$ cat src/rtl/fp_mant_normalizer.sv
// -----------------------------------------------------------------------------
// fp_mant_normalizer
//
// Post-add normalizer for the single-precision FP adder. It is the left-shift
// counterpart of the alignment barrel shifter. It takes the raw mantissa sum,
// including the adder carry-out, and the common exponent. It returns a
// mantissa with its MSB set, the adjusted exponent, and zero/overflow/underflow
// flags.
//
// The shift is iterative: one binary-weighted step per cycle, from 2^(N-1)
// down to 1. A step is taken only when the top 2^k bits are all zero and the
// exponent can absorb the shift without reaching zero. Latency does not
// depend on the data:
//   - normal / carry path : out_valid rises NUM_STEPS cycles after the accept edge
//   - zero / overflow path: out_valid rises 1 cycle after the accept edge
//
// Ports
//   clk        in   1          clock, rising edge
//   rst_n      in   1          asynchronous reset, active low
//   in_valid   in   1          input operand valid
//   in_ready   out  1          block can accept (IDLE and not in reset)
//   in_mant    in   MANT_W+1   raw sum; bit MANT_W is the adder carry-out
//   in_exp     in   EXP_W      common (larger) exponent
//   out_valid  out  1          result valid; held until out_ready
//   out_ready  in   1          downstream accepts the result
//   out_mant   out  MANT_W     normalized mantissa
//   out_exp    out  EXP_W      adjusted exponent
//   out_zero   out  1          result is exact zero
//   out_ovf    out  1          exponent overflow (result is infinity)
//   out_unf    out  1          could not fully normalize (denormal result)
// -----------------------------------------------------------------------------
module fp_mant_normalizer #(
    parameter int MANT_W    = 24,
    parameter int EXP_W     = 8,
    parameter int NUM_STEPS = $clog2(MANT_W)
) (
    input  logic              clk,
    input  logic              rst_n,
    input  logic              in_valid,
    output logic              in_ready,
    input  logic [MANT_W:0]   in_mant,
    input  logic [EXP_W-1:0]  in_exp,
    output logic              out_valid,
    input  logic              out_ready,
    output logic [MANT_W-1:0] out_mant,
    output logic [EXP_W-1:0]  out_exp,
    output logic              out_zero,
    output logic              out_ovf,
    output logic              out_unf
);

    localparam int STEP_W = (NUM_STEPS > 1) ? $clog2(NUM_STEPS) : 1;

    localparam logic [STEP_W-1:0] STEP_LAST = STEP_W'(NUM_STEPS - 1);
    localparam logic [STEP_W-1:0] STEP_ONE  = STEP_W'(1);
    localparam logic [EXP_W-1:0]  EXP_MAX   = '1;
    localparam logic [EXP_W:0]    EXP_ONE_X = (EXP_W + 1)'(1);

    typedef enum logic [1:0] {
        IDLE  = 2'd0,
        SHIFT = 2'd1,
        DONE  = 2'd2
    } state_t;

    // -------------------------------------------------------------------------
    // State and datapath registers
    // -------------------------------------------------------------------------
    state_t            state_q,     state_d;
    logic [STEP_W-1:0] step_q,      step_d;
    logic [MANT_W-1:0] mant_q,      mant_d;
    logic [EXP_W-1:0]  exp_q,       exp_d;
    logic              out_valid_q, out_valid_d;
    logic [MANT_W-1:0] out_mant_q,  out_mant_d;
    logic [EXP_W-1:0]  out_exp_q,   out_exp_d;
    logic              out_zero_q,  out_zero_d;
    logic              out_ovf_q,   out_ovf_d;
    logic              out_unf_q,   out_unf_d;

    // -------------------------------------------------------------------------
    // Single shift step datapath (step k shifts by 2^k)
    // -------------------------------------------------------------------------
    logic [EXP_W:0]    shift_amt;
    logic [MANT_W-1:0] top_mask;
    logic              top_zero;
    logic              exp_room;
    logic              do_shift;
    logic [MANT_W-1:0] mant_step;
    logic [EXP_W-1:0]  exp_step;

    always_comb begin
        shift_amt = EXP_ONE_X << step_q;
        // The mask selects the top shift_amt bits of the mantissa.
        top_mask  = ~({MANT_W{1'b1}} >> shift_amt);
        top_zero  = ((mant_q & top_mask) == '0);
        // A strict comparison keeps the exponent at 1 or above while shifting.
        // An exponent of 0 therefore blocks every step.
        exp_room  = ({1'b0, exp_q} > shift_amt);
        do_shift  = top_zero && exp_room;
        mant_step = do_shift ? (mant_q << shift_amt) : mant_q;
        exp_step  = do_shift ? (exp_q - shift_amt[EXP_W-1:0]) : exp_q;
    end

    // -------------------------------------------------------------------------
    // Carry-path exponent, widened so that an all-ones exponent cannot wrap
    // -------------------------------------------------------------------------
    logic [EXP_W:0] exp_inc;
    logic           carry_ovf;

    always_comb begin
        exp_inc   = {1'b0, in_exp} + EXP_ONE_X;
        carry_ovf = (exp_inc >= {1'b0, EXP_MAX});
    end

    // -------------------------------------------------------------------------
    // Next-state and output logic
    // -------------------------------------------------------------------------
    always_comb begin
        // NOTE: every signal gets a default here, so each path through the
        // case statement is fully specified and no latch is inferred.
        state_d     = state_q;
        step_d      = step_q;
        mant_d      = mant_q;
        exp_d       = exp_q;
        out_valid_d = out_valid_q;
        out_mant_d  = out_mant_q;
        out_exp_d   = out_exp_q;
        out_zero_d  = out_zero_q;
        out_ovf_d   = out_ovf_q;
        out_unf_d   = out_unf_q;

        unique case (state_q)
            IDLE: begin
                if (in_valid) begin
                    if (in_mant == '0) begin
                        out_mant_d = '0;
                        out_exp_d  = '0;
                        out_zero_d = 1'b1;
                        state_d    = DONE;
                    end else if (in_mant[MANT_W] && carry_ovf) begin
                        out_mant_d = '0;
                        out_exp_d  = EXP_MAX;
                        out_ovf_d  = 1'b1;
                        state_d    = DONE;
                    end else if (in_mant[MANT_W]) begin
                        // The carry-out becomes the new hidden bit and the LSB
                        // is dropped. The shift steps then find nothing to do,
                        // which keeps the latency the same as the normal path.
                        mant_d  = in_mant[MANT_W:1];
                        exp_d   = exp_inc[EXP_W-1:0];
                        step_d  = STEP_LAST;
                        state_d = SHIFT;
                    end else begin
                        mant_d  = in_mant[MANT_W-1:0];
                        exp_d   = in_exp;
                        step_d  = STEP_LAST;
                        state_d = SHIFT;
                    end
                end
            end

            SHIFT: begin
                mant_d = mant_step;
                exp_d  = exp_step;
                if (step_q == '0) begin
                    out_valid_d = 1'b1;
                    out_mant_d  = mant_step;
                    if (mant_step[MANT_W-1]) begin
                        out_exp_d = exp_step;
                        out_unf_d = 1'b0;
                    end else begin
                        out_exp_d = '0;
                        out_unf_d = 1'b1;
                    end
                    state_d = DONE;
                end else begin
                    step_d = step_q - STEP_ONE;
                end
            end

            DONE: begin
                // The zero/overflow shortcut arrives here with out_valid still
                // low. Raising it one cycle later gives that path its fixed
                // single-cycle latency.
                if (!out_valid_q) begin
                    out_valid_d = 1'b1;
                end else if (out_ready) begin
                    out_valid_d = 1'b0;
                    out_zero_d  = 1'b0;
                    out_ovf_d   = 1'b0;
                    out_unf_d   = 1'b0;
                    state_d     = IDLE;
                end
            end

            default: begin
                state_d = IDLE;
            end
        endcase
    end

    // -------------------------------------------------------------------------
    // Registers
    // -------------------------------------------------------------------------
    // NOTE: every register, including the internal datapath, is cleared by
    // the asynchronous reset. An operation interrupted by reset leaves nothing
    // behind.
    always_ff @(posedge clk or negedge rst_n) begin
        if (!rst_n) begin
            // NOTE: non-blocking assignments keep all flops updating from the
            // same pre-edge values, whatever order the statements are in.
            state_q     <= IDLE;
            step_q      <= '0;
            mant_q      <= '0;
            exp_q       <= '0;
            out_valid_q <= 1'b0;
            out_mant_q  <= '0;
            out_exp_q   <= '0;
            out_zero_q  <= 1'b0;
            out_ovf_q   <= 1'b0;
            out_unf_q   <= 1'b0;
        end else begin
            state_q     <= state_d;
            step_q      <= step_d;
            mant_q      <= mant_d;
            exp_q       <= exp_d;
            out_valid_q <= out_valid_d;
            out_mant_q  <= out_mant_d;
            out_exp_q   <= out_exp_d;
            out_zero_q  <= out_zero_d;
            out_ovf_q   <= out_ovf_d;
            out_unf_q   <= out_unf_d;
        end
    end

    // -------------------------------------------------------------------------
    // Outputs
    // -------------------------------------------------------------------------
    // rst_n is included so that in_ready drops as soon as reset asserts.
    assign in_ready  = rst_n && (state_q == IDLE);
    assign out_valid = out_valid_q;
    assign out_mant  = out_mant_q;
    assign out_exp   = out_exp_q;
    assign out_zero  = out_zero_q;
    assign out_ovf   = out_ovf_q;
    assign out_unf   = out_unf_q;

`ifndef SYNTHESIS
    // A result that is offered but not yet taken must not change.
    assert property (@(posedge clk) disable iff (!rst_n)
        (out_valid_q && !out_ready) |=>
            (out_valid_q && $stable(out_mant_q) && $stable(out_exp_q) &&
             $stable(out_zero_q) && $stable(out_ovf_q) && $stable(out_unf_q)));

    // Operations never overlap.
    assert property (@(posedge clk) disable iff (!rst_n)
        !(in_ready && out_valid_q));
`endif

endmodule

$ cat config.mk
export PLATFORM = asap7
export DESIGN_NAME = fp_mant_normalizer
export DESIGN_NICKNAME = d
export VERILOG_FILES = /design/src/rtl/fp_mant_normalizer.sv
export SDC_FILE = /design/constraint.sdc
export NUM_CORES = 1
export LEC_CHECK = 0
export ABC_AREA = 1
export BUFFER_PORTS_ARGS = -buffer_cell BUFx2_ASAP7_75t_R
export CAP_MARGIN = 20
export CORE_ASPECT_RATIO = 0.9
export CORE_MARGIN = 1
export CORE_UTILIZATION = 35
export CORNER = BC
export CTS_CLUSTER_SIZE = 30
export DETAILED_ROUTE_END_ITERATION = 12
export PLACE_DENSITY_LB_ADDON = 0.25
export SLEW_MARGIN = 10
export SYNTH_ARGS = -nofsm -noshare
export SYNTH_HDL_FRONTEND = slang
export SYNTH_SLANG_ARGS = --single-unit
$ cat constraint.sdc
# times in ps, capacitances in fF
create_clock -name clk -period 410 [get_ports clk]
set_input_delay 82 -clock clk [delete_from_list [all_inputs] [get_ports clk]]
set_output_delay 82 -clock clk [all_outputs]
set_load 5 [all_outputs]
$ cat asap7_excerpts/config.mk
# Excerpt of asap7/config.mk
# The design's config.mk overrides what is set with ?=.
export DONT_USE_CELLS          = *x1p*_ASAP7* *xp*_ASAP7*
export DONT_USE_CELLS          += SDF* ICG*
export IO_PLACER_H             ?= M4
export IO_PLACER_V             ?= M5
export PLACE_DENSITY ?= 0.60
export MIN_ROUTING_LAYER       ?= M2
export MIN_CLK_ROUTING_LAYER   ?= M4
export MAX_ROUTING_LAYER       ?= M7
$ cat asap7_excerpts/tech.lef
# Excerpt of asap7/lef/asap7_tech_1x_201209.lef
LAYER M1
  TYPE ROUTING ;
  DIRECTION VERTICAL ;
  PITCH 0.036 ;
  WIDTH 0.018 ;
END M1
LAYER M2
  TYPE ROUTING ;
  DIRECTION HORIZONTAL ;
  WIDTH 0.018 ;
  PITCH 0.045 0.036 ;
END M2
LAYER M3
  TYPE ROUTING ;
  DIRECTION VERTICAL ;
  PITCH 0.036 ;
  WIDTH 0.018 ;
END M3
LAYER M4
  TYPE ROUTING ;
  DIRECTION HORIZONTAL ;
  PITCH 0.048 ;
  WIDTH 0.024 ;
END M4
LAYER M5
  TYPE ROUTING ;
  DIRECTION VERTICAL ;
  PITCH 0.048 ;
  WIDTH 0.024 ;
END M5
LAYER M6
  TYPE ROUTING ;
  DIRECTION HORIZONTAL ;
  PITCH 0.064 ;
  WIDTH 0.032 ;
END M6
LAYER M7
  TYPE ROUTING ;
  DIRECTION VERTICAL ;
  PITCH 0.064 ;
  WIDTH 0.032 ;
  TYPE ROUTING ;
  DIRECTION VERTICAL ;
END M7
# Excerpt of asap7/lef/asap7sc7p5t_28_R_1x_220121a.lef
SITE asap7sc7p5t
  CLASS CORE ;
  SIZE 0.054 BY 0.270 ;
END asap7sc7p5t
$ cat asap7_excerpts/setRC.tcl
# Excerpt of asap7/setRC.tcl
# kohm/um and fF/um, for estimates until the routed wires are extracted.
set_layer_rc -layer M2 -resistance 4.62311E-02 -capacitance 1.84542E-01
set_layer_rc -layer M3 -resistance 3.63251E-02 -capacitance 1.53955E-01
set_layer_rc -layer M4 -resistance 2.03083E-02 -capacitance 1.89434E-01
set_layer_rc -layer M5 -resistance 1.93005E-02 -capacitance 1.71593E-01
set_layer_rc -layer M6 -resistance 1.18619E-02 -capacitance 1.76146E-01
set_layer_rc -layer M7 -resistance 1.25311E-02 -capacitance 1.47030E-01
set_wire_rc -signal -resistance 3.23151E-02 -capacitance 1.73323E-01
set_wire_rc -clock -resistance 5.13971E-02 -capacitance 1.44549E-01
$ cat asap7_excerpts/cells.lib
/* Parts of the Liberty data used for synthesis and timing (excerpt, values as in the source).
   Cells: for some kinds of gate, the type with the most instances after synthesis. Some cells of
   the worst setup path after synthesis are included. Some of that path's arcs have their delay
   table, with only the index points near the path's slews and loads. All files have the units and
   conditions of the first. Other cells, attributes and tables are omitted. */
/* asap7/lib/NLDM/asap7sc7p5t_AO_RVT_FF_nldm_211120.lib.gz */
library (asap7sc7p5t_AO_RVT_FF_nldm_211120) {
  delay_model : table_lookup;
  capacitive_load_unit (1,ff);
  leakage_power_unit : "1pW";
  time_unit : "1ps";
  voltage_unit : "1V";
  nom_temperature : 0;
  nom_voltage : 0.77;
  operating_conditions (PVT_0P77V_0C) {
    process : 1;
    temperature : 0;
    voltage : 0.77;
  }
  lu_table_template (delay_template_7x7_x1) {
    variable_1 : input_net_transition;
    variable_2 : total_output_net_capacitance;
  }
  cell (AOI21x1_ASAP7_75t_R) {
    area : 0.11664;
    pin (Y) {
      direction : output;
      function : "(!A1 * !B) + (!A2 * !B)";
      max_capacitance : 23.04;
      timing () {
        related_pin : "A2";
        timing_sense : negative_unate;
        timing_type : combinational;
        cell_fall (delay_template_7x7_x1) {
          index_1 ("10, 20");
          index_2 ("1.44, 2.88, 5.76");
          values ( \
            "8.51255, 11.4528, 17.2284", \
            "10.0469, 13.3079, 19.2672" \
          );
        }
      }
    }
    pin (A1) {
      direction : input;
      capacitance : 1.23979;
    }
    pin (A2) {
      direction : input;
      capacitance : 1.08977;
    }
    pin (B) {
      direction : input;
      capacitance : 1.24162;
    }
  }
}
/* asap7/lib/NLDM/asap7sc7p5t_INVBUF_RVT_FF_nldm_220122.lib.gz */
library (asap7sc7p5t_INVBUF_RVT_FF_nldm_211120) {
  lu_table_template (delay_template_7x7_x1) {
    variable_1 : input_net_transition;
    variable_2 : total_output_net_capacitance;
  }
  cell (BUFx12f_ASAP7_75t_R) {
    area : 0.26244;
    pin (Y) {
      direction : output;
      function : "A";
      max_capacitance : 368.64;
      timing () {
        related_pin : "A";
        timing_sense : positive_unate;
        timing_type : combinational;
        cell_fall (delay_template_7x7_x1) {
          index_1 ("10, 20, 40");
          index_2 ("11.52, 23.04");
          values ( \
            "15.603, 18.5397", \
            "18.6264, 21.5805", \
            "23.0763, 26.1282" \
          );
        }
      }
    }
    pin (A) {
      direction : input;
      capacitance : 2.60175;
    }
  }
  cell (INVx1_ASAP7_75t_R) {
    area : 0.04374;
    leakage_power () {
      value : 32.6162;
    }
    pin (Y) {
      direction : output;
      function : "!A";
      max_capacitance : 46.08;
    }
    pin (A) {
      direction : input;
      capacitance : 0.683716;
    }
  }
  cell (INVx8_ASAP7_75t_R) {
    area : 0.1458;
    pin (Y) {
      direction : output;
      function : "!A";
      max_capacitance : 368.64;
      timing () {
        related_pin : "A";
        timing_sense : negative_unate;
        timing_type : combinational;
        cell_rise (delay_template_7x7_x1) {
          index_1 ("5, 10, 20");
          index_2 ("5.76, 11.52, 23.04");
          values ( \
            "5.28048, 7.30787, 11.3043", \
            "6.68606, 8.97572, 12.9183", \
            "8.6711, 11.6708, 16.4188" \
          );
        }
      }
    }
    pin (A) {
      direction : input;
      capacitance : 5.12139;
    }
  }
}
/* asap7/lib/NLDM/asap7sc7p5t_OA_RVT_FF_nldm_211120.lib.gz */
library (asap7sc7p5t_OA_RVT_FF_nldm_211120) {
  lu_table_template (delay_template_7x7_x1) {
    variable_1 : input_net_transition;
    variable_2 : total_output_net_capacitance;
  }
  cell (OAI21x1_ASAP7_75t_R) {
    area : 0.11664;
    leakage_power () {
      value : 91.5746;
    }
    pin (Y) {
      direction : output;
      function : "(!A1 * !A2) + (!B)";
      max_capacitance : 46.08;
      timing () {
        related_pin : "A2";
        timing_sense : negative_unate;
        timing_type : combinational;
        cell_rise (delay_template_7x7_x1) {
          index_1 ("5, 10, 20, 40");
          index_2 ("11.52, 23.04, 46.08");
          values ( \
            "35.1274, 64.3086, 122.646", \
            "36.3768, 65.5727, 123.861", \
            "38.8103, 68.0325, 126.366", \
            "43.4584, 72.717, 131.206" \
          );
        }
      }
    }
    pin (A1) {
      direction : input;
      capacitance : 1.23921;
    }
    pin (A2) {
      direction : input;
      capacitance : 1.07892;
    }
    pin (B) {
      direction : input;
      capacitance : 1.37889;
    }
  }
}
/* asap7/lib/NLDM/asap7sc7p5t_SIMPLE_RVT_FF_nldm_211120.lib.gz */
library (asap7sc7p5t_SIMPLE_RVT_FF_nldm_250407) {
  lu_table_template (delay_template_7x7) {
    variable_1 : input_net_transition;
    variable_2 : total_output_net_capacitance;
  }
  cell (NAND2x1_ASAP7_75t_R) {
    area : 0.08748;
    cell_leakage_power : 73.0228;
    leakage_power () {
      value : 73.0228;
    }
    pin (Y) {
      direction : output;
      function : "(!A) + (!B)";
      max_capacitance : 46.08;
    }
    pin (A) {
      direction : input;
      capacitance : 1.07898;
    }
    pin (B) {
      direction : input;
      capacitance : 1.08055;
    }
  }
  cell (NAND2x2_ASAP7_75t_R) {
    area : 0.1458;
    pin (Y) {
      direction : output;
      function : "(!A) + (!B)";
      max_capacitance : 92.16;
      timing () {
        related_pin : "B";
        timing_sense : negative_unate;
        timing_type : combinational;
        cell_fall (delay_template_7x7) {
          index_1 ("20, 40, 80");
          index_2 ("1.44, 2.88");
          values ( \
            "7.66387, 10.1078", \
            "9.16517, 12.4305", \
            "10.6479, 14.888" \
          );
        }
      }
    }
    pin (A) {
      direction : input;
      capacitance : 2.09909;
    }
    pin (B) {
      direction : input;
      capacitance : 2.22176;
    }
  }
  cell (NOR2x2_ASAP7_75t_R) {
    area : 0.1458;
    pin (Y) {
      direction : output;
      function : "(!A * !B)";
      max_capacitance : 92.16;
      timing () {
        related_pin : "B";
        timing_sense : negative_unate;
        timing_type : combinational;
        cell_fall (delay_template_7x7) {
          index_1 ("5, 10, 20, 40");
          index_2 ("1.44, 2.88, 5.76, 11.52, 23.04");
          values ( \
            "5.86813, 7.70801, 11.1926, 17.9782, 31.4243", \
            "7.20706, 9.18673, 12.7118, 19.545, 33.0224", \
            "8.93499, 11.553, 15.7468, 22.679, 36.2024", \
            "11.2469, 14.6501, 20.1329, 28.7236, 42.6161" \
          );
        }
      }
    }
    pin (A) {
      direction : input;
      capacitance : 2.10831;
    }
    pin (B) {
      direction : input;
      capacitance : 2.22658;
    }
  }
}
/* asap7/lib/NLDM/asap7sc7p5t_SEQ_RVT_FF_nldm_220123.lib */
library (asap7sc7p5t_SEQ_RVT_FF_nldm_220123) {
  lu_table_template (delay_template_7x7) {
    variable_1 : input_net_transition;
    variable_2 : total_output_net_capacitance;
  }
  cell (DFFASRHQNx1_ASAP7_75t_R) {
    area : 0.37908;
    pin (QN) {
      direction : output;
      function : "IQN";
      max_capacitance : 46.08;
      timing () {
        related_pin : "CLK";
        timing_sense : non_unate;
        timing_type : rising_edge;
        cell_fall (delay_template_7x7) {
          index_1 ("5, 10, 20");
          index_2 ("1.44, 2.88");
          values ( \
            "40.4407, 46.7566", \
            "41.9779, 48.2945", \
            "44.7739, 51.0991" \
          );
        }
      }
    }
    pin (CLK) {
      direction : input;
      capacitance : 0.503152;
    }
    pin (D) {
      direction : input;
      capacitance : 0.623429;
    }
    pin (RESETN) {
      direction : input;
      capacitance : 0.802909;
    }
    pin (SETN) {
      direction : input;
      capacitance : 1.16446;
    }
    ff (IQN,IQNN) {
      clear : "!SETN";
      clocked_on : "CLK";
      next_state : "!D";
      preset : "!RESETN";
    }
  }
}
Word level (Yosys, flattened, before mapping)
Cells that the tools add are included.
{ "totals": {"register_bits": 73, "input_bits": 37, "word_cells": 101} }
{ "classes": {"addsub": 3, "magnitude_cmp": 2, "eq_ne": 12, "n_shift": 3, "mux": 51, "n_bitwise": 2, "reduce_logical": 18} }
{ "ops": {"columns": ["cell", "count"], "rows": [
  ["24-bit 2-to-1 mux", 9],
  ["24-bit case mux with 2 select lines", 2],
  ["8-bit 2-to-1 mux", 10],
  ["8-bit case mux with 2 select lines", 2],
  ["25-bit zero test", 1],
  ["24-bit AND", 1],
  ["24-bit zero test", 1],
  ["24-bit inverter", 1],
  ["24-bit by 9-bit << shifter with 24-bit output", 1],
  ["24-bit by 9-bit right shift with 24-bit output (first input constant)", 1],
  ["2-bit != test (second input constant)", 9],
  ["4-bit AND reduction", 4],
  ["1-bit 2-to-1 mux", 12],
  ["2-bit 2-to-1 mux", 6],
  ["3-bit 2-to-1 mux", 4],
  ["5-bit AND reduction", 2],
  ["8-bit by 1-bit adder with 9-bit output (second input constant)", 1],
  ["9-bit by 8-bit greater-or-equal comparator with 1-bit output (second input constant)", 1],
  ["8-bit by 9-bit greater-than comparator with 1-bit output", 1],
  ["1-bit by 3-bit << shifter with 9-bit output (first input constant)", 1],
  ["1-bit case mux with 2 select lines", 4],
  ["8-bit subtractor", 1],
  ["2-bit case mux with 3 select lines", 1],
  ["3-bit case mux with 2 select lines", 1],
  ["10 further kinds", 14]
]} }

Depth between registers and ports, before layout
{ "depth": {"depth_word": 10, "mapped_depth": 15, "depth_no_buf": 13} }

Least setup slack after synthesis
Ideal clock, no wire load.
{ "synth_path": {"path_type": "reg-to-reg", "start": "register step_q[2]", "end": "register mant_q[23]", "setup_ps": 15.1, "arrival_time_ps": 284.5, "required_ps": 394.9, "setup_slack_ps": 110.4, "stages_incl_launch_ff": 13, "path_buffers": 1, "period_less_slack_ps": 299.6, "path_cell_list": "DFFASRHQNx1 BUFx12f INVx8 NOR2x2 NAND2x2 NOR2x2 AOI21x1 AOI21x1 OAI21x1 NAND3x2 OAI21x1 NAND2x2 NAND2x1"} }
{ "synth_between": {"elab_chain_len": 8, "word_cells_on_any_way": 10, "cone_classes": "1 x order compare; 3 x shift; 2 x mux; 2 x bitwise; 2 x reduce/logical"} }
{ "synth_rtl": {"columns": ["element", "line_no", "rtl"], "rows": [
  ["from (decl)", "69", "logic [STEP_W-1:0] step_q, step_d;"],
  ["from (signal assigned)", "223", "step_q <= step_d;"],
  ["1-bit by 3-bit << shifter with 9-bit output (*)", "91", "shift_amt = EXP_ONE_X << step_q;"],
  ["24-bit by 9-bit right shift with 24-bit output", "93", "top_mask = ~({MANT_W{1'b1}} >> shift_amt);"],
  ["24-bit inverter", "93", null],
  ["24-bit AND", "94", "top_zero = ((mant_q & top_mask) == '0);"],
  ["24-bit zero test", "94", null],
  ["1-bit logical AND", "98", "do_shift = top_zero && exp_room;"],
  ["24-bit 2-to-1 mux (*)", "99", "mant_step = do_shift ? (mant_q << shift_amt) : mant_q;"],
  ["24-bit case mux with 2 select lines (*)", "131", "unique case (state_q)"],
  ["to (signal assigned)", "224", "mant_q <= mant_d;"],
  ["to (decl)", "70", "logic [MANT_W-1:0] mant_q, mant_d;"]
]} }
Every way passes the cells marked *; elsewhere a longest branch is shown, timed or not.
A chain may end at the register's enable or synchronous reset.

Worst setup path after layout
{ "layout_path": {"start": "register step_q[1]", "end": "register out_exp_q[4], in the netlist out_exp[4]"} }
{ "layout_between": {"elab_chain_len": 10, "word_cells_on_any_way": 17, "cone_classes": "1 x add/sub; 1 x order compare; 1 x eq/ne; 3 x shift; 5 x mux; 2 x bitwise; 4 x reduce/logical"} }
{ "layout_rtl": {"columns": ["element", "line_no", "rtl"], "rows": [
  ["1-bit by 3-bit << shifter with 9-bit output", "91", null],
  ["24-bit by 9-bit right shift with 24-bit output", "93", null],
  ["24-bit inverter", "93", null],
  ["24-bit AND", "94", null],
  ["24-bit zero test", "94", null],
  ["1-bit logical AND", "98", null],
  ["8-bit 2-to-1 mux or 24-bit 2-to-1 mux (tied branches)", "100, 99", null],
  ["8-bit 2-to-1 mux", "167", "if (mant_step[MANT_W-1]) begin"],
  ["8-bit 2-to-1 mux", "164", "if (step_q == '0) begin"],
  ["8-bit case mux with 2 select lines", "131", null],
  ["to (signal assigned)", "228", "out_exp_q <= out_exp_d;"],
  ["to (decl)", "74", "logic [EXP_W-1:0] out_exp_q, out_exp_d;"]
]} }
Several ways; a longest one is shown, not always the timed one. The select of a mux whose other input is x is not followed.

Cells and area after synthesis, for the excerpt's cell types
{ "synth_cells_by_type": {"columns": ["cell", "count", "total_area_um2"], "rows": [
  ["NAND2x1", 167, 14.609],
  ["INVx1", 130, 5.686],
  ["OAI21x1", 97, 11.314],
  ["AOI21x1", 74, 8.631],
  ["DFFASRHQNx1", 73, 27.673],
  ["NAND2x2", 7, 1.021],
  ["NOR2x2", 7, 1.021],
  ["BUFx12f", 2, 0.525],
  ["INVx8", 1, 0.146],
  ["other types (30)", 376, 37.325],
  ["all cells", 934, 107.950]
]} }

Worst setup path after synthesis, arc by arc
Ideal clock, no wire load.
{ "synth_launch": {"path_type": "reg-to-reg", "launch_clk_at_ps": 0.0} }
{ "synth_arcs": {"columns": ["cell", "pins", "edges", "in_slew_ps", "fanout", "output_load_fF", "cell_delay_ps"], "rows": [
  ["DFFASRHQNx1", "CLK->QN", "rise->fall", 0.0, 1, 2.60, 44.0],
  ["BUFx12f", "A->Y", "fall->fall", 25.3, 9, 16.23, 21.0],
  ["INVx8", "A->Y", "fall->rise", 12.2, 5, 7.37, 7.8],
  ["NOR2x2", "B->Y", "rise->fall", 9.4, 8, 8.53, 15.8],
  ["NAND2x2", "B->Y", "fall->rise", 26.8, 8, 10.00, 25.4],
  ["NOR2x2", "B->Y", "rise->fall", 35.8, 2, 2.34, 12.8],
  ["AOI21x1", "B->Y", "fall->rise", 17.1, 1, 1.09, 11.9],
  ["AOI21x1", "A2->Y", "rise->fall", 14.4, 2, 2.16, 10.7],
  ["OAI21x1", "A2->Y", "fall->rise", 15.3, 8, 12.46, 40.0],
  ["NAND3x2", "A->Y", "rise->fall", 76.6, 8, 8.92, 26.4],
  ["OAI21x1", "A2->Y", "fall->rise", 38.6, 10, 12.03, 44.4],
  ["NAND2x2", "B->Y", "rise->fall", 75.9, 2, 2.12, 12.5],
  ["NAND2x1", "A->Y", "fall->rise", 19.0, 1, 0.62, 11.7]
]} }
{ "synth_capture": {"arrival_time_ps": 284.5, "required_ps": 394.9, "setup_slack_ps": 110.4} }

==> run metrics <==
Worst Path Buf+Inv 1; DR vias roughly 8300; most used routing layer M2; CTS tree done; Min Clock Period, post-route 378 ps; Hold Startpoint out_unf; slowest stage cell, crit path DFFASRHQNx1; n_diodes 0; endpoint class of the critical path register; CP Data Required Time 452 ps; CORE AREA between 300 and 400 sq um; Synth Instances about 930; M4 usage in global routing 2.93%; maximum vdd ir drop 6440 uV; CP Data Arrival Time 420 ps; first-pass GRT wire length 4190 microns; unrepaired setup endpoints after global routing false; CTS root buffer BUFx4; Longest Clk Path Bufs 2; Cells after DPL 1180; effective utilization at floorplan between 30% and 40%; Rows a little over 60; final-report hold violation count 0; # Post-CTS Setup Buffers 0; crit path cell chain NAND2x2 -> NOR2x1 -> NAND2x1 -> NAND2x1 -> NOR2x1 -> INVx1 -> NOR2x1 -> AOI21x1 -> NAND3x2 -> OAI21x1 -> NAND2x1 -> AOI21x1; TritonCTS buffer count 9; WL/cell 2.28 microns; clk_skew 3.37 ps; die span in x 20.5 microns; mean area per synthesized cell 0.116 sq um; gpl congestion 0.585; Distinct cells, synth 39; Primary FF master, synth DFFASRHQNx1; IO Pins 74; status complete, no violations; Static Leak about 66 nW; clock sinks 73; Tot Pwr 3.07 mW; post-DP HPWL 2120 microns; Least-Margin Pin Slew around 130 ps; worst-path fanout max 10; 1st-iter DRT viols 174; P per Cell Area 25500 nW/um^2; worst flop-to-flop path startpoint step_q[1]; crit share post-route 92.3%; utilization after layout about two fifths; kind of critical path reg -> reg; gr ovfl total 0; Hold Crit Class reg -> reg; CP max stage delay 82 ps; depth of the CTS H-tree 3; async set or reset register ratio after synthesis 100%; die height 18.7 microns; vias in the first global route 7517; # setup viols final 0; I/O Buffers 73; share of layout cells above drive strength 1 20.9%; Max Transition Viols Final 0; drt drc 0; Nets 1108; P&R area growth vs syn 11.4%; Worst-path clk slew around 18 ps; Synth Cell Area 108 sq um; vias per inst between 6 and 7; die area 383 sq um; largest net degree at the start of global routing 38; first element of the critical path step_q[1]; setup TNS 0 ps; cts hold-fix bufs 0; Max-Cap Viols 0; slew margin rel. between 50% and 60%; final std cells w/o fill 1194; Fmax between 2 and 3 GHz; first drt pass iteration count 4; worst-skew pair later-pin latency around 50 ps; post-CTS sizing 0; Seq/Total Area, Yosys 25.6%; GR Layer Usage M2 22.5%; post-route ant nets 0; GRT Overall Usage 8.84%; crit start category register; Post-Route WL 2720 microns; Syn. warnings 1; global-route M3 utilization ~16%; Yosys reg bits 73; cell family with most CP delay simple AND/OR/NAND/NOR gates
## worst register-to-register path: stages, from the launching register on
cell and delay (ps):
DFFASRHQNx1 82, NAND2x2 44, NOR2x1 29, NAND2x1 15
NAND2x1 13, NOR2x1 12, INVx1 9, NOR2x1 10
AOI21x1 34, NAND3x2 42, OAI21x1 45, NAND2x1 29
AOI21x1 9
## cells by family after synthesis
group / count (synthesis) / synth area share [%]
xor+xnor: 12 / 1.80
compound gates: 287 / 29.5
fa+ha+maj: 2 / 0.378
simple gates: 376 / 33.1
flops: 73 / 25.6
other cells: 1 / 0.0405
buf+inv: 183 / 9.51
## cells in the mapped netlist, types with 3 or more instances
cell | number | share of area, %
NAND2x1 | 167 | 14
BUFx2 | 41 | 2.8
OR2x2 | 4 | 0.32
OA21x2 | 22 | 2.1
NAND3x1 | 17 | 2.5
OR3x1 | 5 | 0.41
NOR2x1 | 90 | 7.3
OA211x2 | 3 | 0.32
AO21x1 | 68 | 5.5
NAND2x2 | 7 | 0.95
INVx1 | 130 | 5.3
NOR2x2 | 7 | 0.95
BUFx3 | 4 | 0.32
AOI22x1 | 17 | 2.3
NOR3x1 | 5 | 0.74
OR4x1 | 10 | 0.95
AND2x2 | 47 | 3.8
DFFASRHQNx1 | 73 | 26
XOR2x2 | 11 | 1.6
AOI21x1 | 74 | 8.0
OAI21x1 | 97 | 10
AND3x1 | 12 | 0.97
## cell type report
type	count	area, sq um
fill	1630	184
multi-input combinational	677	70.0
sequential	73	27.7
timing repair buffer	102	8.03
inverter	133	5.99
tap	122	3.56
tie	73	3.19
clock buffer	13	1.69
clock inverter	1	0.0875
## registers in the layout, summed over array words and instances, names as in the netlist
register and count:
state_q 2, out_exp 8, exp_q 8, out_mant 24, step_q 3, out_zero 1, mant_q 24, out_ovf 1
out_valid 1, out_unf 1
## metal layers
layer	wire [microns]	vias to the layer above
M7	0	-
M6	0	0
M5	40	0
M4	273	39
M3	1240	461
M2	1160	4607
M1	-	3190
## metrics by stage
step	hold slack, ps	setup slack [ps]	cell area (sq um)
5_1_grt	42.7	12.8	120
4_1_cts	41.2	32.0	120
3_3_place_gp	41.5	41.2	118
3_5_place_dp	40.2	37.3	118
2_1_floorplan	38.0	110	111
6_report	41.5	31.7	120
## worst paths after layout
| check | to | slack, ps | depth (start not counted) |
|---|---|---|---|
| max in group asynchronous | mant_q[16] | 240 | 3 |
| setup reg to reg | out_exp[4] | 32 | 12 |
| min in group asynchronous | mant_q[14] | 52 | 2 |
| hold / removal | out_unf | 41 | 1 |
| setup / recovery | out_exp[4] | 32 | 12 |
| hold reg to reg | out_unf | 41 | 1 |
## layout by cell type (no fill, tap or decap), types with 22 or more instances in the layout
cell type,count
AND2x2,47
BUFx3,26
INVx1,130
NAND2x1,166
OA21x2,22
BUFx2,74
DFFASRHQNx1,73
TIEHIx1,73
OAI21x1,97
NOR2x1,90
AOI21x1,74
AO21x1,68
## power by group
group	internal, mW	switching, mW	total [mW]
Clock	0.106	0.101	0.207
Sequential	0.423	0.115	0.538
Combinational	0.831	1.50	2.33
Total	1.36	1.71	3.07
Note: power is estimated with default switching activity, not from simulation.
